This design was run with a modified .lib file in place of the original IHP SG13G2 PDK's. Gate delays, capacitances and power were changed (see the excerpt below), so these are not the results of the original IHP SG13G2. The PDK's .lef, .gds and wire RC files are unchanged.

$ cat config.mk
export PLATFORM = ihp-sg13g2
export DESIGN_NAME = roi_color_classifier
export DESIGN_NICKNAME = d
export VERILOG_FILES = /design/src/rtl/roi_color_classifier.sv
export SDC_FILE = /design/constraint.sdc
export NUM_CORES = 1
export LEC_CHECK = 0
export ABC_CLOCK_PERIOD_IN_PS = 7660
export BUFFER_PORTS_ARGS = -buffer_cell sg13g2_buf_2
export CORE_AREA = 18 18 244 225
export CTS_BUF_LIST = sg13g2_buf_4 sg13g2_buf_8 sg13g2_buf_16
export DETAILED_ROUTE_END_ITERATION = 8
export DIE_AREA = 0 0 262 243
export LIB_FILES = /design/modified/sg13g2_stdcell_typ_1p20V_25C.lib
export PLACE_DENSITY = 0.87
export SKIP_CTS_REPAIR_TIMING = 1
export SYNTH_ARGS = -nofsm -noshare
export SYNTH_HDL_FRONTEND = slang
export SYNTH_SLANG_ARGS = --single-unit
export TNS_END_PERCENT = 1
$ cat constraint.sdc
create_clock -name clk -period 7.66 [get_ports clk]
set_input_delay 1.149 -clock clk [delete_from_list [all_inputs] [get_ports clk]]
set_output_delay 1.149 -clock clk [all_outputs]
set_load 0.01 [all_outputs]
$ cat src/rtl/roi_color_classifier.sv
`default_nettype none
// +----------------------------------------------------------------------------+
// | Module      : roi_color_classifier                                         |
// | Description : Classifies ROI pixels into NUM_CLASSES programmable RGB box  |
// |               classes, counts them per frame, picks a frame winner by a    |
// |               sequential arg-max scan and debounces it into a stable lock. |
// | Revision    : 1.0 - initial release                                        |
// +----------------------------------------------------------------------------+
module roi_color_classifier #(
  parameter int NUM_CLASSES   = 4,
  parameter int COORD_W       = 10,
  parameter int CNT_W         = 17,
  parameter int STABLE_FRAMES = 3,
  localparam int CLS_W        = $clog2(NUM_CLASSES)
) (
  input  logic                         clk,
  input  logic                         reset,
  input  logic                         pixel_valid,
  input  logic                         frame_start,
  input  logic [COORD_W-1:0]           x_coord,
  input  logic [COORD_W-1:0]           y_coord,
  input  logic [7:0]                   pixel_r,
  input  logic [7:0]                   pixel_g,
  input  logic [7:0]                   pixel_b,
  input  logic [COORD_W-1:0]           roi_x_start,
  input  logic [COORD_W-1:0]           roi_x_end,
  input  logic [COORD_W-1:0]           roi_y_start,
  input  logic [COORD_W-1:0]           roi_y_end,
  input  logic [NUM_CLASSES*8-1:0]     cls_r_min,
  input  logic [NUM_CLASSES*8-1:0]     cls_r_max,
  input  logic [NUM_CLASSES*8-1:0]     cls_g_min,
  input  logic [NUM_CLASSES*8-1:0]     cls_g_max,
  input  logic [NUM_CLASSES*8-1:0]     cls_b_min,
  input  logic [NUM_CLASSES*8-1:0]     cls_b_max,
  input  logic [NUM_CLASSES*CNT_W-1:0] cls_cnt_min,
  input  logic                         clear_lock,
  output logic                         in_roi,
  output logic                         pixel_match,
  output logic [CLS_W-1:0]             pixel_class,
  output logic [CLS_W-1:0]             frame_class,
  output logic                         frame_none,
  output logic                         frame_valid,
  output logic [CNT_W-1:0]             frame_count,
  output logic [CLS_W-1:0]             stable_class,
  output logic                         stable_locked,
  output logic                         change_event,
  output logic                         overrun_err
);

  // Scan index needs one extra bit so it can reach NUM_CLASSES (fallback step)
  localparam int                 IDX_W      = CLS_W + 1;
  localparam logic [IDX_W-1:0]   C_LAST_IDX = IDX_W'(NUM_CLASSES);
  localparam logic [3:0]         C_STABLE   = 4'(STABLE_FRAMES);
  localparam logic [CNT_W-1:0]   C_CNT_MAX  = {CNT_W{1'b1}};

  typedef enum logic [1:0] {
    S_IDLE = 2'd0,
    S_EVAL = 2'd1,
    S_DONE = 2'd2
  } state_t;

  logic [NUM_CLASSES-1:0] w_match;
  logic [CNT_W-1:0]       w_cnt_min [NUM_CLASSES];
  logic [CNT_W-1:0]       r_cnt     [NUM_CLASSES];
  logic [CNT_W-1:0]       r_snap    [NUM_CLASSES];
  logic                   w_in_roi;
  logic                   w_any_match;
  logic [CLS_W-1:0]       w_pix_class;
  logic                   w_edge;
  logic                   r_fs_d;
  logic                   r_first;
  state_t                 r_state;
  logic [IDX_W-1:0]       r_idx;
  logic [CLS_W-1:0]       r_best_idx;
  logic [CNT_W-1:0]       r_best_cnt;
  logic                   r_best_found;
  logic [CNT_W-1:0]       w_scan_cnt;
  logic [CNT_W-1:0]       w_scan_min;
  logic [CLS_W-1:0]       r_cand;
  logic                   r_cand_none;
  logic [3:0]             r_run;
  logic                   w_res_none;
  logic [CLS_W-1:0]       w_res_class;
  logic                   w_same;
  logic [3:0]             w_run_next;
  logic                   w_lock_now;

  // Per-class colour box match and threshold unpacking
  for (genvar k = 0; k < NUM_CLASSES; k++) begin : g_class
    assign w_match[k] = (pixel_r >= cls_r_min[8*k +: 8]) && (pixel_r <= cls_r_max[8*k +: 8]) &&
                        (pixel_g >= cls_g_min[8*k +: 8]) && (pixel_g <= cls_g_max[8*k +: 8]) &&
                        (pixel_b >= cls_b_min[8*k +: 8]) && (pixel_b <= cls_b_max[8*k +: 8]);
    assign w_cnt_min[k] = cls_cnt_min[CNT_W*k +: CNT_W];
  end

  // Priority encode the matching classes, lowest index wins
  always_comb begin
    w_pix_class = '0;
    w_any_match = 1'b0;
    for (int k = NUM_CLASSES - 1; k >= 0; k--) begin
      if (w_match[k]) begin
        w_pix_class = CLS_W'(k);
        w_any_match = 1'b1;
      end
    end
  end

  assign w_in_roi    = (x_coord >= roi_x_start) && (x_coord < roi_x_end) &&
                       (y_coord >= roi_y_start) && (y_coord < roi_y_end);
  assign in_roi      = w_in_roi;
  assign pixel_match = w_in_roi && pixel_valid && w_any_match;
  assign pixel_class = w_pix_class;
  assign w_edge      = frame_start && !r_fs_d;

  assign w_scan_cnt  = r_snap[r_idx[CLS_W-1:0]];
  assign w_scan_min  = w_cnt_min[r_idx[CLS_W-1:0]];

  // Debounce: compare this frame's result with the running candidate
  assign w_res_none  = !r_best_found;
  assign w_res_class = r_best_found ? r_best_idx : '0;
  assign w_same      = (w_res_none == r_cand_none) && (w_res_none || (w_res_class == r_cand));
  assign w_run_next  = w_same ? ((r_run < C_STABLE) ? r_run + 4'd1 : C_STABLE) : 4'd1;
  assign w_lock_now  = (w_run_next == C_STABLE) && !w_res_none &&
                       (!stable_locked || (w_res_class != stable_class));

  // Per-class saturating counters; the frame edge snapshots and clears them
  always_ff @(posedge clk or negedge reset) begin
    if (!reset) begin
      for (int k = 0; k < NUM_CLASSES; k++) begin
        r_cnt[k]  <= '0;
        r_snap[k] <= '0;
      end
    end else if (w_edge) begin
      for (int k = 0; k < NUM_CLASSES; k++) begin
        r_snap[k] <= r_cnt[k];
        r_cnt[k]  <= '0;
      end
    end else if (pixel_match && (r_cnt[w_pix_class] != C_CNT_MAX)) begin
      r_cnt[w_pix_class] <= r_cnt[w_pix_class] + CNT_W'(1);
    end
  end

  // Frame FSM: arg-max scan, result registration, debounce and lock handling
  always_ff @(posedge clk or negedge reset) begin
    if (!reset) begin
      r_state       <= S_IDLE;
      r_first       <= 1'b1;
      r_fs_d        <= 1'b0;
      r_idx         <= '0;
      r_best_idx    <= '0;
      r_best_cnt    <= '0;
      r_best_found  <= 1'b0;
      r_cand        <= '0;
      r_cand_none   <= 1'b0;
      r_run         <= '0;
      frame_class   <= '0;
      frame_none    <= 1'b0;
      frame_valid   <= 1'b0;
      frame_count   <= '0;
      stable_class  <= '0;
      stable_locked <= 1'b0;
      change_event  <= 1'b0;
      overrun_err   <= 1'b0;
    end else begin
      r_fs_d       <= frame_start;
      frame_valid  <= 1'b0;
      change_event <= 1'b0;
      if (w_edge) begin
        // A new edge always wins: an in-flight evaluation is abandoned
        if (r_state != S_IDLE) begin
          overrun_err <= 1'b1;
        end
        if (r_first) begin
          r_first <= 1'b0;
        end else begin
          r_state      <= S_EVAL;
          r_idx        <= IDX_W'(1);
          r_best_found <= 1'b0;
          r_best_idx   <= '0;
          r_best_cnt   <= '0;
        end
      end else begin
        case (r_state)
          S_EVAL: begin
            if (r_idx == C_LAST_IDX) begin
              // Background only wins when no foreground class qualified
              if (!r_best_found && (r_snap[0] > w_cnt_min[0])) begin
                r_best_found <= 1'b1;
                r_best_idx   <= '0;
                r_best_cnt   <= r_snap[0];
              end
              r_state <= S_DONE;
            end else begin
              if ((w_scan_cnt > w_scan_min) && (!r_best_found || (w_scan_cnt > r_best_cnt))) begin
                r_best_found <= 1'b1;
                r_best_idx   <= r_idx[CLS_W-1:0];
                r_best_cnt   <= w_scan_cnt;
              end
              r_idx <= r_idx + IDX_W'(1);
            end
          end
          S_DONE: begin
            frame_valid <= 1'b1;
            frame_none  <= w_res_none;
            frame_class <= w_res_class;
            frame_count <= r_best_found ? r_best_cnt : '0;
            r_cand      <= w_res_class;
            r_cand_none <= w_res_none;
            r_run       <= w_run_next;
            if (w_lock_now && !clear_lock) begin
              stable_class  <= w_res_class;
              stable_locked <= 1'b1;
              change_event  <= 1'b1;
            end
            r_state <= S_IDLE;
          end
          default: r_state <= S_IDLE;
        endcase
      end
      // Placed last so it overrides any lock taken in the same cycle
      if (clear_lock) begin
        stable_locked <= 1'b0;
        r_run         <= '0;
      end
    end
  end

endmodule
`default_nettype wire
$ cat ihp-sg13g2_excerpts/config.mk
# From ihp-sg13g2/config.mk (excerpt)
# A value set with ?= is a default, which the design's own settings replace.
export DONT_USE_CELLS += \
sg13g2_lgcp_1 \
sg13g2_sighold \
sg13g2_slgcp_1 \
sg13g2_dfrbp_2
export CORE_MARGIN ?= 17.5
export PLACE_DENSITY ?= 0.65
export MIN_ROUTING_LAYER    ?= Metal2
export MAX_ROUTING_LAYER    ?= Metal5
$ cat ihp-sg13g2_excerpts/tech.lef
# From ihp-sg13g2/lef/sg13g2_tech.lef (excerpt)
LAYER Metal2
  TYPE ROUTING ;
  DIRECTION VERTICAL ;
  PITCH 0.48 ;
  WIDTH 0.20 ;
END Metal2
LAYER Metal3
  TYPE ROUTING ;
  DIRECTION HORIZONTAL ;
  PITCH 0.42 ;
  WIDTH 0.20 ;
END Metal3
LAYER Metal4
  TYPE ROUTING ;
  DIRECTION VERTICAL ;
  PITCH 0.48 ;
  WIDTH 0.20 ;
END Metal4
LAYER Metal5
  TYPE ROUTING ;
  DIRECTION HORIZONTAL ;
  PITCH 0.42 ;
  WIDTH 0.20 ;
END Metal5
# From ihp-sg13g2/lef/sg13g2_stdcell.lef (excerpt)
SITE CoreSite
  CLASS CORE ;
  SIZE 0.48 BY 3.78 ;
END CoreSite
$ cat ihp-sg13g2_excerpts/setRC.tcl
# From ihp-sg13g2/setRC.tcl (excerpt)
# Resistance in kohm and capacitance in pF, per um of wire. Final timing uses extracted values instead.
set_layer_rc -layer Metal2 -resistance 2.53519E-03 -capacitance 1.69121E-04
set_layer_rc -layer Metal3 -resistance 1.54329E-03 -capacitance 1.82832E-04
set_layer_rc -layer Metal4 -resistance 6.31424E-04 -capacitance 1.66454E-04
set_layer_rc -layer Metal5 -resistance 6.84051E-04 -capacitance 8.57431E-05
set_wire_rc -signal -resistance 2.07259E-03 -capacitance 1.73072E-04
set_wire_rc -clock -resistance 2.48603E-03 -capacitance 1.44812E-04
$ cat ihp-sg13g2_excerpts/modified/cells.lib
/* modified .lib (not the original values) */
/* Excerpt of the modified library that the flow read. Cells: for some kinds of gate, the type with
   the most instances after synthesis of run 1. It also covers part of the worst setup path after
   layout of run 1. Some of that path's arcs have their delay table, with only the index points near
   the path's slews and loads. Where several tables fit an arc's edges, the slowest sets its delay;
   tables that set no delay on this path are left out. Further tables are examples, with their first
   few index points only. Other cells, attributes and tables are omitted. */
/* /design/modified/sg13g2_stdcell_typ_1p20V_25C.lib (modified) */
library (sg13g2_stdcell_typ_1p20V_25C) {
  delay_model : table_lookup;
  capacitive_load_unit (1,pf);
  leakage_power_unit : "1pW";
  time_unit : "1ns";
  voltage_unit : "1V";
  nom_voltage : 1.2;
  power_lut_template (POWER_7x7ds1) {
    variable_1 : input_transition_time;
    variable_2 : total_output_net_capacitance;
  }
  lu_table_template (TIMING_DELAY_7x7ds1) {
    variable_1 : input_net_transition;
    variable_2 : total_output_net_capacitance;
  }
  power_lut_template (passive_POWER_7x1ds1) {
    variable_1 : input_transition_time;
  }
  cell (sg13g2_a21oi_1) {
    area : 9.072;
    cell_leakage_power : 275.89;
    pin (Y) {
      direction : "output";
      function : "!((A1*A2)+B1)";
      max_capacitance : 0.3;
      timing () {
        related_pin : "B1";
        timing_sense : negative_unate;
        timing_type : combinational;
        when : "(A1 * !A2)";
        cell_fall (TIMING_DELAY_7x7ds1) {
          index_1 ("0.0966, 0.174, 0.3294");
          index_2 ("0.001, 0.0234, 0.039");
          values ( \
            "0.0541797, 0.148243, 0.194687", \
            "0.0684402, 0.190673, 0.245123", \
            "0.0867932, 0.25431, 0.324051" \
          );
        }
      }
    }
    pin (A1) {
      direction : "input";
      capacitance : 0.00355643;
      rise_capacitance : 0.00352339;
      fall_capacitance : 0.00358947;
    }
    pin (A2) {
      direction : "input";
      capacitance : 0.0035984;
      rise_capacitance : 0.00365307;
      fall_capacitance : 0.00354373;
    }
    pin (B1) {
      direction : "input";
      capacitance : 0.00339638;
      rise_capacitance : 0.00347958;
      fall_capacitance : 0.00331319;
    }
  }
  cell (sg13g2_and2_1) {
    area : 9.072;
    cell_leakage_power : 205.039;
    pin (X) {
      direction : "output";
      function : "(A*B)";
      max_capacitance : 0.3;
      timing () {
        related_pin : "A";
        timing_sense : positive_unate;
        timing_type : combinational;
        cell_rise (TIMING_DELAY_7x7ds1) {
          index_1 ("0.0186, 0.0966");
          index_2 ("0.001, 0.0234, 0.039");
          values ( \
            "0.0775681, 0.158046, 0.209178", \
            "0.11523, 0.196847, 0.24789" \
          );
        }
      }
    }
    pin (A) {
      direction : "input";
      capacitance : 0.00269511;
      rise_capacitance : 0.00269703;
      fall_capacitance : 0.00269318;
    }
    pin (B) {
      direction : "input";
      capacitance : 0.00268829;
      rise_capacitance : 0.00274487;
      fall_capacitance : 0.0026317;
    }
  }
  cell (sg13g2_buf_1) {
    area : 7.2576;
    cell_leakage_power : 177.61;
    pin (X) {
      direction : "output";
      function : "A";
      max_capacitance : 0.3;
      timing () {
        related_pin : "A";
        timing_sense : positive_unate;
        timing_type : combinational;
        cell_fall (TIMING_DELAY_7x7ds1) {
          index_1 ("0.0186, 0.0966");
          index_2 ("0.001, 0.0234, 0.039");
          values ( \
            "0.0558602, 0.114364, 0.15134", \
            "0.0906102, 0.150664, 0.18771" \
          );
        }
      }
    }
    pin (A) {
      direction : "input";
      capacitance : 0.00255763;
      rise_capacitance : 0.00259078;
      fall_capacitance : 0.00252448;
    }
  }
  cell (sg13g2_dfrbpq_1) {
    area : 48.9888;
    cell_leakage_power : 612.619;
    pin (Q) {
      direction : "output";
      function : "IQ";
      max_capacitance : 0.3;
      timing () {
        related_pin : "CLK";
        timing_sense : non_unate;
        timing_type : rising_edge;
        cell_rise (TIMING_DELAY_7x7ds1) {
          index_1 ("0.0186, 0.0966");
          index_2 ("0.001, 0.0234, 0.039");
          values ( \
            "0.250099, 0.35449, 0.423795", \
            "0.310213, 0.415523, 0.485014" \
          );
        }
      }
    }
    pin (CLK) {
      direction : "input";
      capacitance : 0.0025758;
      rise_capacitance : 0.0027615;
      fall_capacitance : 0.00235916;
      internal_power () {
        rise_power (passive_POWER_7x1ds1) {
          index_1 ("0.0186, 0.0966, 0.174");
          values ( \
            "0.0161283, 0.0155643, 0.0156029" \
          );
        }
      }
    }
    pin (D) {
      direction : "input";
      capacitance : 0.00132025;
      rise_capacitance : 0.00131086;
      fall_capacitance : 0.00132964;
    }
    pin (RESET_B) {
      direction : "input";
      capacitance : 0.00473059;
      rise_capacitance : 0.00473983;
      fall_capacitance : 0.00472289;
    }
    ff (IQ,IQN) {
      clear : "RESET_B'";
      clocked_on : "CLK";
      next_state : "D";
    }
  }
  cell (sg13g2_inv_1) {
    area : 5.4432;
    cell_leakage_power : 73.0837;
    pin (Y) {
      direction : "output";
      function : "!(A)";
      max_capacitance : 0.3;
      timing () {
        related_pin : "A";
        timing_sense : negative_unate;
        timing_type : combinational;
        cell_rise (TIMING_DELAY_7x7ds1) {
          index_1 ("0.0966, 0.174, 0.3294");
          index_2 ("0.001, 0.0234");
          values ( \
            "0.0374434, 0.119736", \
            "0.0464917, 0.151368", \
            "0.057763, 0.200302" \
          );
        }
      }
    }
    pin (A) {
      direction : "input";
      capacitance : 0.00263805;
      rise_capacitance : 0.00268566;
      fall_capacitance : 0.00259045;
    }
  }
  cell (sg13g2_mux2_1) {
    area : 18.144;
    cell_leakage_power : 315.314;
    pin (X) {
      direction : "output";
      function : "(!S*A0)+(S*A1)";
      max_capacitance : 0.3;
      timing () {
        related_pin : "A0";
        timing_sense : positive_unate;
        timing_type : combinational;
        cell_rise (TIMING_DELAY_7x7ds1) {
          index_1 ("0.0186, 0.0966");
          index_2 ("0.001, 0.0234");
          values ( \
            "0.0668757, 0.126655", \
            "0.0969375, 0.156998" \
          );
        }
      }
    }
    pin (A0) {
      direction : "input";
      capacitance : 0.00239127;
      rise_capacitance : 0.00242779;
      fall_capacitance : 0.00235475;
    }
    pin (A1) {
      direction : "input";
      capacitance : 0.00248076;
      rise_capacitance : 0.00251713;
      fall_capacitance : 0.0024444;
    }
    pin (S) {
      direction : "input";
      capacitance : 0.00434327;
      rise_capacitance : 0.00438307;
      fall_capacitance : 0.00430347;
    }
  }
  cell (sg13g2_nand2_1) {
    area : 7.2576;
    cell_leakage_power : 93.4324;
    pin (Y) {
      direction : "output";
      function : "!(A*B)";
      max_capacitance : 0.3;
      internal_power () {
        related_pin : "B";
        rise_power (POWER_7x7ds1) {
          index_1 ("0.0186, 0.0966");
          index_2 ("0.001, 0.0234");
          values ( \
            "0.00191815, 0.00206323", \
            "0.00176814, 0.00192937" \
          );
        }
      }
    }
    pin (A) {
      direction : "input";
      capacitance : 0.0034054;
      rise_capacitance : 0.00345462;
      fall_capacitance : 0.00335618;
    }
    pin (B) {
      direction : "input";
      capacitance : 0.00351418;
      rise_capacitance : 0.00365332;
      fall_capacitance : 0.00337504;
    }
  }
  cell (sg13g2_nand4_1) {
    area : 10.8864;
    pin (Y) {
      direction : "output";
      function : "!(A*B*C*D)";
      max_capacitance : 0.3;
      timing () {
        related_pin : "B";
        timing_sense : negative_unate;
        timing_type : combinational;
        cell_fall (TIMING_DELAY_7x7ds1) {
          index_1 ("0.174, 0.3294");
          index_2 ("0.001, 0.0234, 0.039");
          values ( \
            "0.125934, 0.339639, 0.474622", \
            "0.154963, 0.399843, 0.54046" \
          );
        }
      }
    }
    pin (A) {
      direction : "input";
      capacitance : 0.00338782;
      rise_capacitance : 0.00342491;
      fall_capacitance : 0.0033507;
    }
    pin (B) {
      direction : "input";
      capacitance : 0.0035522;
      rise_capacitance : 0.00366624;
      fall_capacitance : 0.00343815;
    }
    pin (C) {
      direction : "input";
      capacitance : 0.0035743;
      rise_capacitance : 0.00370334;
      fall_capacitance : 0.00344527;
    }
    pin (D) {
      direction : "input";
      capacitance : 0.00353922;
      rise_capacitance : 0.0036831;
      fall_capacitance : 0.00339536;
    }
  }
  cell (sg13g2_nor2b_1) {
    area : 9.072;
    cell_leakage_power : 169.335;
    pin (Y) {
      direction : "output";
      function : "!(A+!B_N)";
      max_capacitance : 0.3;
    }
    pin (A) {
      direction : "input";
      capacitance : 0.00271884;
      rise_capacitance : 0.00278756;
      fall_capacitance : 0.00265011;
    }
    pin (B_N) {
      direction : "input";
      capacitance : 0.00210731;
      rise_capacitance : 0.0021354;
      fall_capacitance : 0.00207924;
    }
  }
  cell (sg13g2_nor3_1) {
    area : 9.072;
    pin (Y) {
      direction : "output";
      function : "!(A+B+C)";
      max_capacitance : 0.3;
      timing () {
        related_pin : "B";
        timing_sense : negative_unate;
        timing_type : combinational;
        cell_rise (TIMING_DELAY_7x7ds1) {
          index_1 ("0.0186, 0.0966");
          index_2 ("0.001, 0.0234");
          values ( \
            "0.0998603, 0.378231", \
            "0.135076, 0.418452" \
          );
        }
      }
    }
    pin (A) {
      direction : "input";
      capacitance : 0.00280021;
      rise_capacitance : 0.00276222;
      fall_capacitance : 0.00283819;
    }
    pin (B) {
      direction : "input";
      capacitance : 0.0028107;
      rise_capacitance : 0.00280176;
      fall_capacitance : 0.00281965;
    }
    pin (C) {
      direction : "input";
      capacitance : 0.00269585;
      rise_capacitance : 0.00276785;
      fall_capacitance : 0.00262385;
    }
  }
  cell (sg13g2_o21ai_1) {
    area : 9.072;
    cell_leakage_power : 269.743;
    pin (Y) {
      direction : "output";
      function : "!((A1+A2)*B1)";
      max_capacitance : 0.3;
      timing () {
        related_pin : "B1";
        timing_sense : negative_unate;
        timing_type : combinational;
        when : "(!A1 * A2)";
        cell_rise (TIMING_DELAY_7x7ds1) {
          index_1 ("0.0186, 0.0966, 0.174");
          index_2 ("0.001, 0.0234, 0.039");
          values ( \
            "0.0259492, 0.102824, 0.154589", \
            "0.0494921, 0.145783, 0.198674", \
            "0.0618872, 0.181616, 0.238838" \
          );
        }
      }
      internal_power () {
        related_pin : "B1";
        rise_power (POWER_7x7ds1) {
          index_1 ("0.0186, 0.0966");
          index_2 ("0.001, 0.0234, 0.039");
          values ( \
            "0.00150174, 0.00195714, 0.00195038", \
            "0.00136574, 0.00174785, 0.0017824" \
          );
        }
      }
    }
    pin (A1) {
      direction : "input";
      capacitance : 0.00323669;
      rise_capacitance : 0.00332561;
      fall_capacitance : 0.00314776;
    }
    pin (A2) {
      direction : "input";
      capacitance : 0.00320698;
      rise_capacitance : 0.00338644;
      fall_capacitance : 0.00302751;
    }
    pin (B1) {
      direction : "input";
      capacitance : 0.00308124;
      rise_capacitance : 0.00316764;
      fall_capacitance : 0.00299485;
    }
  }
  cell (sg13g2_or2_1) {
    area : 9.072;
    cell_leakage_power : 227.492;
    pin (X) {
      direction : "output";
      function : "(A+B)";
      max_capacitance : 0.3;
    }
    pin (A) {
      direction : "input";
      capacitance : 0.00222187;
      rise_capacitance : 0.00221337;
      fall_capacitance : 0.00223037;
    }
    pin (B) {
      direction : "input";
      capacitance : 0.00206741;
      rise_capacitance : 0.00211406;
      fall_capacitance : 0.00202074;
    }
  }
  cell (sg13g2_or4_1) {
    area : 14.5152;
    pin (X) {
      direction : "output";
      function : "(A+B+C+D)";
      max_capacitance : 0.3;
      timing () {
        related_pin : "D";
        timing_sense : positive_unate;
        timing_type : combinational;
        cell_fall (TIMING_DELAY_7x7ds1) {
          index_1 ("0.0186, 0.0966");
          index_2 ("0.001, 0.0234");
          values ( \
            "0.144939, 0.234262", \
            "0.171573, 0.261262" \
          );
        }
      }
    }
    pin (A) {
      direction : "input";
      capacitance : 0.00232906;
      rise_capacitance : 0.00234092;
      fall_capacitance : 0.00231721;
    }
    pin (B) {
      direction : "input";
      capacitance : 0.00224744;
      rise_capacitance : 0.00227903;
      fall_capacitance : 0.00221585;
    }
    pin (C) {
      direction : "input";
      capacitance : 0.00221795;
      rise_capacitance : 0.00226383;
      fall_capacitance : 0.00217208;
    }
    pin (D) {
      direction : "input";
      capacitance : 0.00214406;
      rise_capacitance : 0.00223791;
      fall_capacitance : 0.00205021;
    }
  }
  cell (sg13g2_xor2_1) {
    area : 14.5152;
    cell_leakage_power : 353;
    pin (X) {
      direction : "output";
      function : "(A^B)";
      max_capacitance : 0.3;
      timing () {
        related_pin : "A";
        timing_sense : non_unate;
        timing_type : combinational;
        cell_rise (TIMING_DELAY_7x7ds1) {
          index_1 ("0.0186, 0.0966");
          index_2 ("0.001, 0.0234, 0.039");
          values ( \
            "0.0828039, 0.26884, 0.396257", \
            "0.123149, 0.315511, 0.443342" \
          );
        }
      }
    }
    pin (A) {
      direction : "input";
      capacitance : 0.00505584;
      rise_capacitance : 0.00511601;
      fall_capacitance : 0.00499565;
    }
    pin (B) {
      direction : "input";
      capacitance : 0.00451934;
      rise_capacitance : 0.00459076;
      fall_capacitance : 0.00444792;
    }
  }
}
Results with the modified .lib:
After elaboration in Yosys (flattened, before gate mapping). Index checks and enable logic that the tools add are counted.

Add/subtract/negate cells: 3. $lt $le $gt $ge: 35. Eq/ne operators: 13. Multiplexer cells: 64. Bitwise logic cells: 3. Reductions and logical operators: 55.

Operators by type and width (number): two-way mux 17 bit (14); two-way mux 68 bit (2); binary-select mux 17 bit (select 2 bit) (3); >= comparator 8 bit (12); <= comparator 8 bit (12); bitwise mux 68 bit (1); > comparator 17 bit (3); demux 17 bit (select 2 bit) (1); logical AND 1 bit (34); two-way mux 2 bit (15); >= comparator 10 bit (2); less-than comparator 10 bit (2); two-way mux 4 bit (5); two-way mux 1 bit (19); adder 17 x 1 -> 17 bit, second input constant (1); inequality test 17 bit, second input constant (1); two-way mux 3 bit (4); nonzero test 2 bit (5); AND reduction 3 bit (3); AND reduction 2 bit (4); >= comparator 3 bit, second input constant (2); inequality test 2 bit, second input constant (3); inverter 2 -> 3 bit (2); adder 4 x 1 -> 4 bit, second input constant (1); other kinds (17) (22).

Register bits after elaboration: 193. Input bits: 349. Output and inout bits: 30. Logic and storage cells: 197.

Longest topological paths before layout. Gate-level depths: netlist of run 1.

Depth in word-level cells: 18. Depth in mapped cells: 24. Gate-level depth less buffers: 14.

Worst setup path before layout of run 1. Ideal clock, no wire load.

Path kind: input to output. From: input pixel_b[2]. To: output pixel_match. Data arrival time: 2.870 ns. Data required time: 6.511 ns. Path slack: 3.641 ns. Cell stages on the path: 13. Buffers on the path: 4. Path through: buf_2 > xor2_1 > nor4_1 > a221oi_1 > or4_1 > nor3_1 > buf_4 > nor3_2 > buf_8 > buf_8 > a21oi_1 > nand3b_1 > inv_1.

Longest elaborated chain between the ends: 8. Elaborated cells between the ends (all ways): 21. Classes of those cells: 8 x order compare; 4 x mux; 9 x reduce/logical.

RTL lines: start, declared (RTL line 24) `input logic [7:0] pixel_b,`; >= comparator 8 bit (RTL line 92) `(pixel_b >= cls_b_min[8*k +: 8]) && (pixel_b <= cls_b_max[8*k +: 8]);`; logical AND 1 bit (RTL line 91) `(pixel_g >= cls_g_min[8*k +: 8]) && (pixel_g <= cls_g_max[8*k +: 8]) &&`; logical AND 1 bit (RTL line 92); two-way mux 1 bit (3 in a row) (RTL line 101) `if (w_match[k]) begin`; two-way mux 1 bit (*) (RTL line 101); logical AND 1 bit (*) (RTL line 111) `assign pixel_match = w_in_roi && pixel_valid && w_any_match;`; end, declared (RTL line 38) `output logic pixel_match,`.

Mark *: on every way between the ends. The rest lies on a longest branch, timed or not.

Worst setup path after layout of run 1.
From: input pixel_g[3]. To: register r_cnt[27] (netlist bit).

Longest elaborated chain between the ends: 17. Elaborated cells between the ends (all ways): 49. Classes of those cells: 1 x add/sub; 10 x order compare; 1 x eq/ne; 16 x mux; 1 x bitwise; 20 x reduce/logical.

RTL lines: start, declared (RTL line 23) `input logic [7:0] pixel_g,`; >= comparator 8 bit (RTL line 91); logical AND 1 bit (RTL line 90) `assign w_match[k] = (pixel_r >= cls_r_min[8*k +: 8]) && (pixel_r <= cls_r_max[8*k +: 8]) &&`; logical AND 1 bit (2 in a row) (RTL line 91); logical AND 1 bit (RTL line 92); two-way mux 2 bit (4 in a row) (RTL line 101); inverter 2 -> 3 bit (not written as such) (RTL line 138, 139); binary-select mux 17 bit (select 2 bit), or another cell as far along (RTL line 138, 139); two-way mux 17 bit (not written as such) or logical AND 1 bit (tied branches) (RTL line 138, 139); two-way mux 17 bit, on equally long branches (RTL line 138, 139); adder 17 x 1 -> 17 bit or demux 17 bit (select 2 bit) (tied branches) (RTL line 139) `r_cnt[w_pix_class] <= r_cnt[w_pix_class] + CNT_W'(1);`; bitwise mux 68 bit (RTL line 139); two-way mux 68 bit (RTL line 138) `end else if (pixel_match && (r_cnt[w_pix_class] != C_CNT_MAX)) begin`; two-way mux 68 bit (RTL line 133) `end else if (w_edge) begin`; end signal, assigned by index (RTL line 139); end, declared (RTL line 64) `logic [CNT_W-1:0] r_cnt [NUM_CLASSES];`.

Parallel ways exist; a longest one is shown, timed or not. The select of a mux whose other input is x is not followed. A chain may end at the register's enable or synchronous reset.

Use of the excerpt's cells after synthesis of run 1.
Cells by type: o21ai_1 (number 300, area of all instances 2721.6 um^2); nand2_1 (number 213, area of all instances 1545.9 um^2); dfrbpq_1 (number 191, area of all instances 9356.9 um^2); inv_1 (number 160, area of all instances 870.9 um^2); nor2b_1 (number 95, area of all instances 861.8 um^2); a21oi_1 (number 69, area of all instances 626.0 um^2); buf_1 (number 67, area of all instances 486.3 um^2); mux2_1 (number 48, area of all instances 870.9 um^2); xor2_1 (number 40, area of all instances 580.6 um^2); nand4_1 (number 29, area of all instances 315.7 um^2); nor3_1 (number 29, area of all instances 263.1 um^2); and2_1 (number 18, area of all instances 163.3 um^2); or2_1 (number 8, area of all instances 72.6 um^2); or4_1 (number 5, area of all instances 72.6 um^2); other types (24) (number 659, area of all instances 8472.8 um^2); total (number 1931, area of all instances 27280.8 um^2).

Worst setup path after layout of run 1, arc by arc. Loads are pin plus wire capacitance. Wire resistance can move a delay away from a plain table lookup.

Path kind: input to register. Input arrival: 1.1490 ns.

Arc by arc: buf_2 (timing arc A -> X, edges fall -> fall, input wire delay 0.0001 ns, slew at the input 0.0002 ns, fanout 5, load 0.0245 pF, arc delay 0.0889 ns); buf_1 (timing arc A -> X, edges fall -> fall, input wire delay 0.0001 ns, slew at the input 0.0517 ns, fanout 6, load 0.0305 pF, arc delay 0.1464 ns); inv_1 (timing arc A -> Y, edges fall -> rise, input wire delay 0.0001 ns, slew at the input 0.1062 ns, fanout 5, load 0.0230 pF, arc delay 0.1219 ns); buf_1 (timing arc A -> X, edges rise -> rise, input wire delay 0.0001 ns, slew at the input 0.1042 ns, fanout 7, load 0.0277 pF, arc delay 0.1730 ns); o21ai_1 (timing arc B1 -> Y, edges rise -> fall, input wire delay 0.0002 ns, slew at the input 0.1261 ns, fanout 1, load 0.0057 pF, arc delay 0.0802 ns); a221oi_1 (timing arc B1 -> Y, edges fall -> rise, input wire delay 0.0001 ns, slew at the input 0.0603 ns, fanout 1, load 0.0073 pF, arc delay 0.2052 ns); a21oi_1 (timing arc B1 -> Y, edges rise -> fall, input wire delay 0.0001 ns, slew at the input 0.1934 ns, fanout 1, load 0.0037 pF, arc delay 0.0860 ns); or4_1 (timing arc D -> X, edges fall -> fall, input wire delay 0.0000 ns, slew at the input 0.0754 ns, fanout 2, load 0.0156 pF, arc delay 0.2228 ns); nor3_1 (timing arc B -> Y, edges fall -> rise, input wire delay 0.0003 ns, slew at the input 0.0863 ns, fanout 2, load 0.0108 pF, arc delay 0.2543 ns); buf_1 (timing arc A -> X, edges rise -> rise, input wire delay 0.0001 ns, slew at the input 0.2499 ns, fanout 8, load 0.0331 pF, arc delay 0.2259 ns); buf_1 (timing arc A -> X, edges rise -> rise, input wire delay 0.0003 ns, slew at the input 0.1497 ns, fanout 6, load 0.0291 pF, arc delay 0.1903 ns); buf_1 (timing arc A -> X, edges rise -> rise, input wire delay 0.0005 ns, slew at the input 0.1325 ns, fanout 8, load 0.0391 pF, arc delay 0.2149 ns); buf_1 (timing arc A -> X, edges rise -> rise, input wire delay 0.0008 ns, slew at the input 0.1745 ns, fanout 5, load 0.0214 pF, arc delay 0.1748 ns); buf_1 (timing arc A -> X, edges rise -> rise, input wire delay 0.0001 ns, slew at the input 0.1017 ns, fanout 8, load 0.0488 pF, arc delay 0.2342 ns); a221oi_1 (timing arc C1 -> Y, edges rise -> fall, input wire delay 0.0015 ns, slew at the input 0.2158 ns, fanout 1, load 0.0082 pF, arc delay 0.1253 ns); o21ai_1 (timing arc A1 -> Y, edges fall -> rise, input wire delay 0.0001 ns, slew at the input 0.1570 ns, fanout 5, load 0.0239 pF, arc delay 0.2784 ns); nand4_1 (timing arc B -> Y, edges rise -> fall, input wire delay 0.0002 ns, slew at the input 0.2612 ns, fanout 2, load 0.0093 pF, arc delay 0.2282 ns); or4_1 (timing arc C -> X, edges fall -> fall, input wire delay 0.0001 ns, slew at the input 0.1783 ns, fanout 4, load 0.0238 pF, arc delay 0.3123 ns); a21oi_1 (timing arc A1 -> Y, edges fall -> rise, input wire delay 0.0006 ns, slew at the input 0.1118 ns, fanout 5, load 0.0286 pF, arc delay 0.3030 ns); buf_1 (timing arc A -> X, edges rise -> rise, input wire delay 0.0005 ns, slew at the input 0.3155 ns, fanout 6, load 0.0310 pF, arc delay 0.2342 ns); buf_1 (timing arc A -> X, edges rise -> rise, input wire delay 0.0004 ns, slew at the input 0.1416 ns, fanout 8, load 0.0392 pF, arc delay 0.2180 ns); nand2_1 (timing arc B -> Y, edges rise -> fall, input wire delay 0.0006 ns, slew at the input 0.1753 ns, fanout 1, load 0.0072 pF, arc delay 0.1175 ns); o21ai_1 (timing arc B1 -> Y, edges fall -> rise, input wire delay 0.0001 ns, slew at the input 0.0748 ns, fanout 1, load 0.0063 pF, arc delay 0.0644 ns).

Data arrival time: 5.4560 ns. Data required time: 7.8424 ns. Path slack: 2.3864 ns.

Results with the modified .lib:
==> results of run 1 <==
## Yosys cell counts (all sizes together)
| master | n | area [µm²] |
|---|---|---|
| nand2 | 216 | 1580 |
| nand2b | 112 | 1020 |
| mux2 | 48 | 871 |
| or4 | 5 | 72.6 |
| inv | 171 | 951 |
| xnor2 | 34 | 494 |
| and4 | 8 | 116 |
| o21ai | 300 | 2720 |
| a22oi | 61 | 662 |
| buf | 144 | 1820 |
| nand3b | 16 | 203 |
| nor3 | 31 | 296 |
| nor2b | 97 | 887 |
| and3 | 10 | 127 |
| or3 | 5 | 63.5 |
| a21o | 26 | 330 |
| nand4 | 29 | 316 |
| or2 | 8 | 72.6 |
| nor2 | 91 | 668 |
| mux4 | 34 | 1300 |
| nand3 | 69 | 626 |
| xor2 | 40 | 581 |
| a221oi | 68 | 987 |
| and2 | 18 | 163 |
| a21oi | 70 | 640 |
| nor4 | 29 | 370 |
| dfrbpq | 191 | 9360 |
## metrics by stage
stage	hold WS, ps	utilization [%]	std cells	instance area (µm²)
detailed placement	411	64.9	2302	29900
global placement	402	64.9	2302	29900
finish	421	68.2	2352	31400
floorplan	389	-	1931	27300
global route	438	68.2	2352	31400
CTS	425	68.2	2352	31400
## sequential cells by signal, summed over array words and instances, names as in the netlist, 2 cells and up
signal        cells
r_best_cnt       17
r_state           2
r_snap           68
r_cand            2
r_idx             3
r_run             2
stable_class      2
r_best_idx        2
frame_count      17
r_cnt            68
## area by class of cell
cell class,count,area share [%]
flip-flops and latches,191,29.8
clock buffers,49,4.79
multi-input cells,1425,48.3
clock inverters,1,0.0173
inverters,171,3.03
repair buffers,515,14.1
## path summary, 6_finish.rpt
check	slack (ps)	depth (start not counted)	endpoint
worst max register to register	3640	16	r_best_cnt[1]
max in group asynchronous	5040	7	r_cnt[18]
min in group asynchronous	1070	1	frame_count[13]
worst min register to register	420	2	r_cnt[15]
worst min-delay path	420	2	r_cnt[15]
worst max-delay path	2390	23	r_cnt[27]
## cells by family after synthesis
kind of cell | synth area share, %
AO/OA/AOI/OAI | 19.6
XOR/XNOR | 3.94
buffers and inverters | 10.1
flip-flops | 34.3
multiplexers | 7.94
AND/OR/NAND/NOR | 24.1
## metal layers
layer	GRT usage [%]	wire length, µm
Metal2	37.7	35000
Metal3	22.2	31500
Metal4	0.943	7100
Metal5	0.0432	192
## critical path, cell delays in order
cell and delay (ps):
sg13g2_buf_2 90, sg13g2_buf_1 150, sg13g2_inv_1 120, sg13g2_buf_1 170, sg13g2_o21ai_1 80, sg13g2_a221oi_1 210, sg13g2_a21oi_1 90, sg13g2_or4_1 220
sg13g2_nor3_1 250, sg13g2_buf_1 230, sg13g2_buf_1 190, sg13g2_buf_1 210, sg13g2_buf_1 170, sg13g2_buf_1 230, sg13g2_a221oi_1 130, sg13g2_o21ai_1 280
sg13g2_nand4_1 230, sg13g2_or4_1 310, sg13g2_a21oi_1 300, sg13g2_buf_1 230, sg13g2_buf_1 220, sg13g2_nand2_1 120, sg13g2_o21ai_1 60
## power by group
part	switching, mW	internal [mW]
logic	0.369	0.419
registers	0.0442	2.12
clock network	0.319	0.814
==> impl_results.rst, run 1 <==
.. list-table::
   :header-rows: 1

   * - Metric
     - Value
   * - Unrepaired setup endpoints after global routing
     - false
   * - Failing checks
     - max-fanout violations
   * - Final TNS setup
     - 0 ps
   * - Post-place setup slack
     - approximately 2100 ps
   * - WS Path Type
     - primary input to register
   * - Floorplan die area
     - between 60,000 and 70,000 µm²
   * - Register area share after synthesis
     - 34.3%
   * - Share of final-layout standard cells stronger than drive strength 1
     - 19.3%
   * - DRC violations left
     - 0
   * - Commonest cells after routing, fill and taps aside
     - 378 x sg13g2_buf_2, 300 x sg13g2_o21ai_1, 213 x sg13g2_nand2_1, 191 x sg13g2_dfrbpq_1, 161 x sg13g2_inv_1
   * - Launching instance or port of the critical path
     - pixel_g[3]
   * - Placement Rows
     - 54
   * - Die Span Y
     - 243 µm
   * - Final weighted congestion in routability-driven placement
     - 0.710
   * - Worst Clk Skew
     - approximately 7 ps
   * - Total detailed-routing wirelength
     - between 70 and 80 mm
   * - Clock buffer depth
     - 3
   * - Number of synthesis warnings
     - 1
   * - CTS tree
     - done
   * - # port buffers
     - ~380
   * - Area of the multi-input gates
     - 15,200 µm²
   * - Number of well taps
     - 0
   * - Sequential cell area in the final layout
     - 9360 µm²
   * - Leakage component of the power
     - 2250 nW
   * - Worst vdd ir
     - 3.27 mV
   * - Post-Synthesis Cells
     - roughly 1,900
   * - Pins over their slew limit
     - 0
   * - CP startpoint kind
     - primary input
   * - Achievable clock frequency
     - 190 MHz
   * - Crit path DAT
     - about 5500 ps
   * - Clk Tree Root Cell
     - sg13g2_buf_8
   * - Max transition margin
     - between 70% and 80%
   * - Power density cells
     - around 130 nW/µm²
   * - Final setup violation count
     - 0
   * - Most common cell after layout, fill and taps aside
     - sg13g2_buf_2
   * - DR vias
     - 16,400
   * - Number of DRC markers in iteration 0
     - roughly 1,600
   * - Average size of a mapped cell
     - approximately 14 µm²
   * - Number of library cell types mapped by synthesis
     - 38
   * - Total count of hold-check failures in the final report
     - 0
   * - Number of synthesized register bits
     - 191
   * - Detailed placer's ending HPWL
     - 60.4 mm
   * - Area delta synth->final
     - 15.1%
   * - Part of the cycle the worst path needs
     - ~70%
   * - Clock insertion delay at the later pin of the skew report
     - about 420 ps
   * - Transition time at the pin with the least slew margin
     - 752 ps
   * - Path class of the lowest-slack min-delay path
     - register to register
   * - Vias in the first global route
     - about 15,000
   * - Worst setup margin
     - 2390 ps
   * - Synthesized Nets
     - 2,280
   * - Largest net degree at the start of global routing
     - 17
   * - DR pass1 iterations
     - 5
   * - Total routing resource utilization after global routing
     - 14.7%
   * - Netlist Area Pre-Place
     - 27,300 µm²
   * - Inserted Diodes
     - 0
   * - Endpoint kind of the worst setup timing path
     - register
   * - Result of the run
     - complete, but fails checks
   * - Ports
     - 379
   * - Tot Pwr
     - slightly above 4 mW
   * - Total global routing overflow
     - 0
   * - Antenna violations before repair
     - 0
   * - Vias per inst
     - 6.97
   * - H-tree depth
     - 5
   * - Worst-path maximum fanout
     - 8
   * - Antenna Nets Post-Route
     - 0
   * - Clk sinks
     - roughly 190
   * - Number of max-capacitance violations reported
     - 0
   * - Net total in the final layout
     - 2,702
   * - Req. time, crit path
     - 7840 ps
   * - Pins over their fanout limit
     - 1
   * - Die extent in x
     - 262 µm
   * - Fill cells
     - between 2,000 and 2,500
   * - Time the worst path needs with I/O delays and setup
     - 5270 ps
   * - Routed length per instance
     - 31.4 µm
   * - Area of the core
     - ~46,000 µm²
   * - Number of buffers created by CTS
     - 49
   * - Launching point of the worst reg2reg path
     - r_idx[0]
   * - Worst hold start
     - r_cnt[15]
   * - Starting density of the core
     - 59.2%
   * - Worst-path clk slew
     - 30 ps
   * - First-pass GRT wire length
     - 110 mm
Power figures use the tool's default switching activity.
==> run 2, diff against run 1 <==
--- a/config.mk
+++ b/config.mk
@@ -5,14 +5,14 @@
 export SDC_FILE = /design/constraint.sdc
 export NUM_CORES = 1
 export LEC_CHECK = 0
-export ABC_CLOCK_PERIOD_IN_PS = 7660
+export ABC_CLOCK_PERIOD_IN_PS = 4600
 export BUFFER_PORTS_ARGS = -buffer_cell sg13g2_buf_2
-export CORE_AREA = 18 18 244 225
+export CORE_AREA = 18 18 263 242
 export CTS_BUF_LIST = sg13g2_buf_4 sg13g2_buf_8 sg13g2_buf_16
 export DETAILED_ROUTE_END_ITERATION = 8
-export DIE_AREA = 0 0 262 243
+export DIE_AREA = 0 0 281 260
 export LIB_FILES = /design/modified/sg13g2_stdcell_typ_1p20V_25C.lib
-export PLACE_DENSITY = 0.87
+export PLACE_DENSITY = 0.78
 export SKIP_CTS_REPAIR_TIMING = 1
 export SYNTH_ARGS = -nofsm -noshare
 export SYNTH_HDL_FRONTEND = slang
==> constraint.sdc (replaced) <==
create_clock -name clk -period 4.6 [get_ports clk]
set_input_delay 0.69 -clock clk [delete_from_list [all_inputs] [get_ports clk]]
set_output_delay 0.69 -clock clk [all_outputs]
set_load 0.01 [all_outputs]
Results with the modified .lib:
==> impl_results.rst, run 2 (synthesis results as in run 1) <==
.. list-table::
   :header-rows: 1

   * - Metric
     - Value
   * - Result of the run
     - complete, but fails checks
   * - Failing checks
     - max-fanout violations
   * - Worst-path maximum fanout
     - 8
   * - DRC violations left
     - 0
   * - Number of max-capacitance violations reported
     - 0
   * - Endpoint kind of the worst setup timing path
     - register
   * - Total global routing overflow
     - 0
   * - Cell internal power dissipation
     - 5.59 mW
   * - Worst Clk Skew
     - roughly 13 ps
   * - Number of DRC markers in iteration 0
     - 1,231
   * - Ports
     - 379
   * - Biggest regs
     - r_cnt: 68 flops, r_snap: 68 flops
   * - Worst setup slack for register-to-register paths
     - 1000 ps
   * - Hold WS
     - around 390 ps
   * - Comb pwr share
     - around a fifth
   * - Commonest cells after routing, fill and taps aside
     - 383 x sg13g2_buf_2, 300 x sg13g2_o21ai_1, 213 x sg13g2_nand2_1, 191 x sg13g2_dfrbpq_1, 161 x sg13g2_inv_1
   * - Pins over their slew limit
     - 0
   * - Final setup violation count
     - 0
   * - Vias in the first global route
     - ~15,000
   * - CP startpoint kind
     - primary input
   * - Total count of hold-check failures in the final report
     - 0
   * - Clock insertion delay at the later pin of the skew report
     - 420 ps
   * - Pins over their fanout limit
     - 1
   * - Total routing resource utilization after global routing
     - 12.4%
   * - Clk network pwr share
     - 27.6%
   * - Die Span Y
     - 260 µm
   * - Share of final-layout standard cells stronger than drive strength 1
     - 19.4%
   * - Sw Share
     - 17.5%
   * - Leakage component of the power
     - 3360 nW
   * - Critical R2R Capture
     - r_best_cnt[5]
   * - H-tree depth
     - 5
   * - Floorplan die area
     - 73,100 µm²
   * - Inserted Diodes
     - 0
   * - Clock buffer depth
     - 3
   * - Worst vdd ir
     - 3.52 mV
   * - Routed length per instance
     - 30.4 µm
   * - Clk sinks
     - 191
   * - # port buffers
     - 378
   * - Area of the core
     - approximately 54,000 µm²
   * - Max transition margin
     - about three quarters
   * - Vias per inst
     - 6.71
   * - Starting density of the core
     - ~50%
   * - Worst hold start
     - frame_start
   * - Part of the cycle the worst path needs
     - 90.3%
   * - Worst-path clk slew
     - 30 ps
   * - Achievable clock frequency
     - 241 MHz
   * - Req. time, crit path
     - 4810 ps
   * - Launching point of the worst reg2reg path
     - r_idx[0]
   * - Unrepaired setup endpoints after global routing
     - false
   * - Detailed placer's ending HPWL
     - 60.8 mm
   * - Clk Tree Root Cell
     - sg13g2_buf_8
   * - Transition time at the pin with the least slew margin
     - 636 ps
   * - WS Path Type
     - primary input to register
   * - Largest net degree at the start of global routing
     - 17
   * - Placed instance area
     - 30,100 µm²
   * - Area delta synth->final
     - 15.7%
   * - Final TNS setup
     - 0 ps
   * - Antenna Nets Post-Route
     - 0
   * - DR vias
     - 15,900
   * - Number of buffers created by CTS
     - between 40 and 50
   * - Worst r2r path cells
     - 14
   * - Number of well taps
     - 0
   * - Final weighted congestion in routability-driven placement
     - 0.707
   * - Switching component of the power
     - 1.19 mW
   * - Most common cell after layout, fill and taps aside
     - sg13g2_buf_2
   * - Sequential power share
     - 53.1%
   * - Time the worst path needs with I/O delays and setup
     - 4150 ps
   * - First-pass GRT wire length
     - 108 mm
   * - Final cell area excluding filler cells
     - 31,600 µm²
   * - Power density cells
     - ~210 nW/µm²
   * - Finished Core Util
     - 57.9%
   * - Die extent in x
     - roughly 280 µm
   * - DR pass1 iterations
     - 5
   * - Crit path DAT
     - about 4400 ps
   * - Antenna violations before repair
     - 0
   * - Path class of the lowest-slack min-delay path
     - primary input to register
   * - Endpoint of the worst hold path
     - r_fs_d
   * - Net total in the final layout
     - 2,722
   * - Min-Delay Path Depth
     - 1
   * - Total detailed-routing wirelength
     - 72.2 mm
   * - Placement Rows
     - 59
   * - CTS tree
     - done
run 2: worst max path at each step:
stage                           end  slack [ps]  startpoint  depth (start not counted)
final                     r_cnt[31]         450  pixel_r[2]                         18
after global routing      r_cnt[31]         160  pixel_r[2]                         16
after CTS                 r_cnt[31]         510  pixel_r[2]                         16
after detailed placement  r_cnt[31]          80  pixel_r[2]                         16
after global placement    r_cnt[26]         230  pixel_r[2]                         17
after floorplan           r_cnt[40]        1060  pixel_r[1]                         21
run 2: layout make-up:
class / instances / area, µm²
multi-input combinational: 1425 / 15200
sequential: 191 / 9360
fill: 2987 / 22900
inverter: 171 / 951
clock inverter: 1 / 5.44
timing repair buffer: 535 / 4580
clock buffer: 49 / 1500
run 2: per-layer routing:
metal   GRT usage, %  routed length, µm  vias to the layer above
Metal1             -                  -                     7793
Metal2          30.8              34700                     7322
Metal3          19.7              32300                      788
Metal4         0.417               5130                       10
Metal5             0                 30                        -
run 2: per-stage QoR:
step	setup WS [ps]	total power [mW]	cells
floorplan	1060	4.53	1931
global placement	233	4.88	2322
detailed placement	82.5	4.92	2322
CTS	511	6.77	2372
global route	164	6.95	2372
finish	447	6.78	2372
run 2: worst max-delay path: stages:
cell	delay, ps
sg13g2_buf_2	100
sg13g2_buf_1	140
sg13g2_xor2_1	180
sg13g2_nor4_1	300
sg13g2_and4_1	280
sg13g2_or3_1	110
sg13g2_nand4_1	160
sg13g2_nor4_2	290
sg13g2_and2_1	250
sg13g2_buf_1	220
sg13g2_nor2_2	170
sg13g2_o21ai_1	220
sg13g2_nand4_1	240
sg13g2_nor4_2	250
sg13g2_a21oi_2	200
sg13g2_nand4_1	210
sg13g2_buf_1	250
sg13g2_o21ai_1	100
run 2: power groups by stage:
| stage | Clock (mW) | Combinational [mW] | Sequential (mW) |
|---|---|---|---|
| final | 1.87 | 1.31 | 3.60 |
| after floorplan | 0 | 0.914 | 3.61 |
| after CTS | 1.87 | 1.30 | 3.60 |
| after global routing | 1.94 | 1.40 | 3.61 |
| after global placement | 0 | 1.26 | 3.62 |
| after detailed placement | 0 | 1.29 | 3.63 |
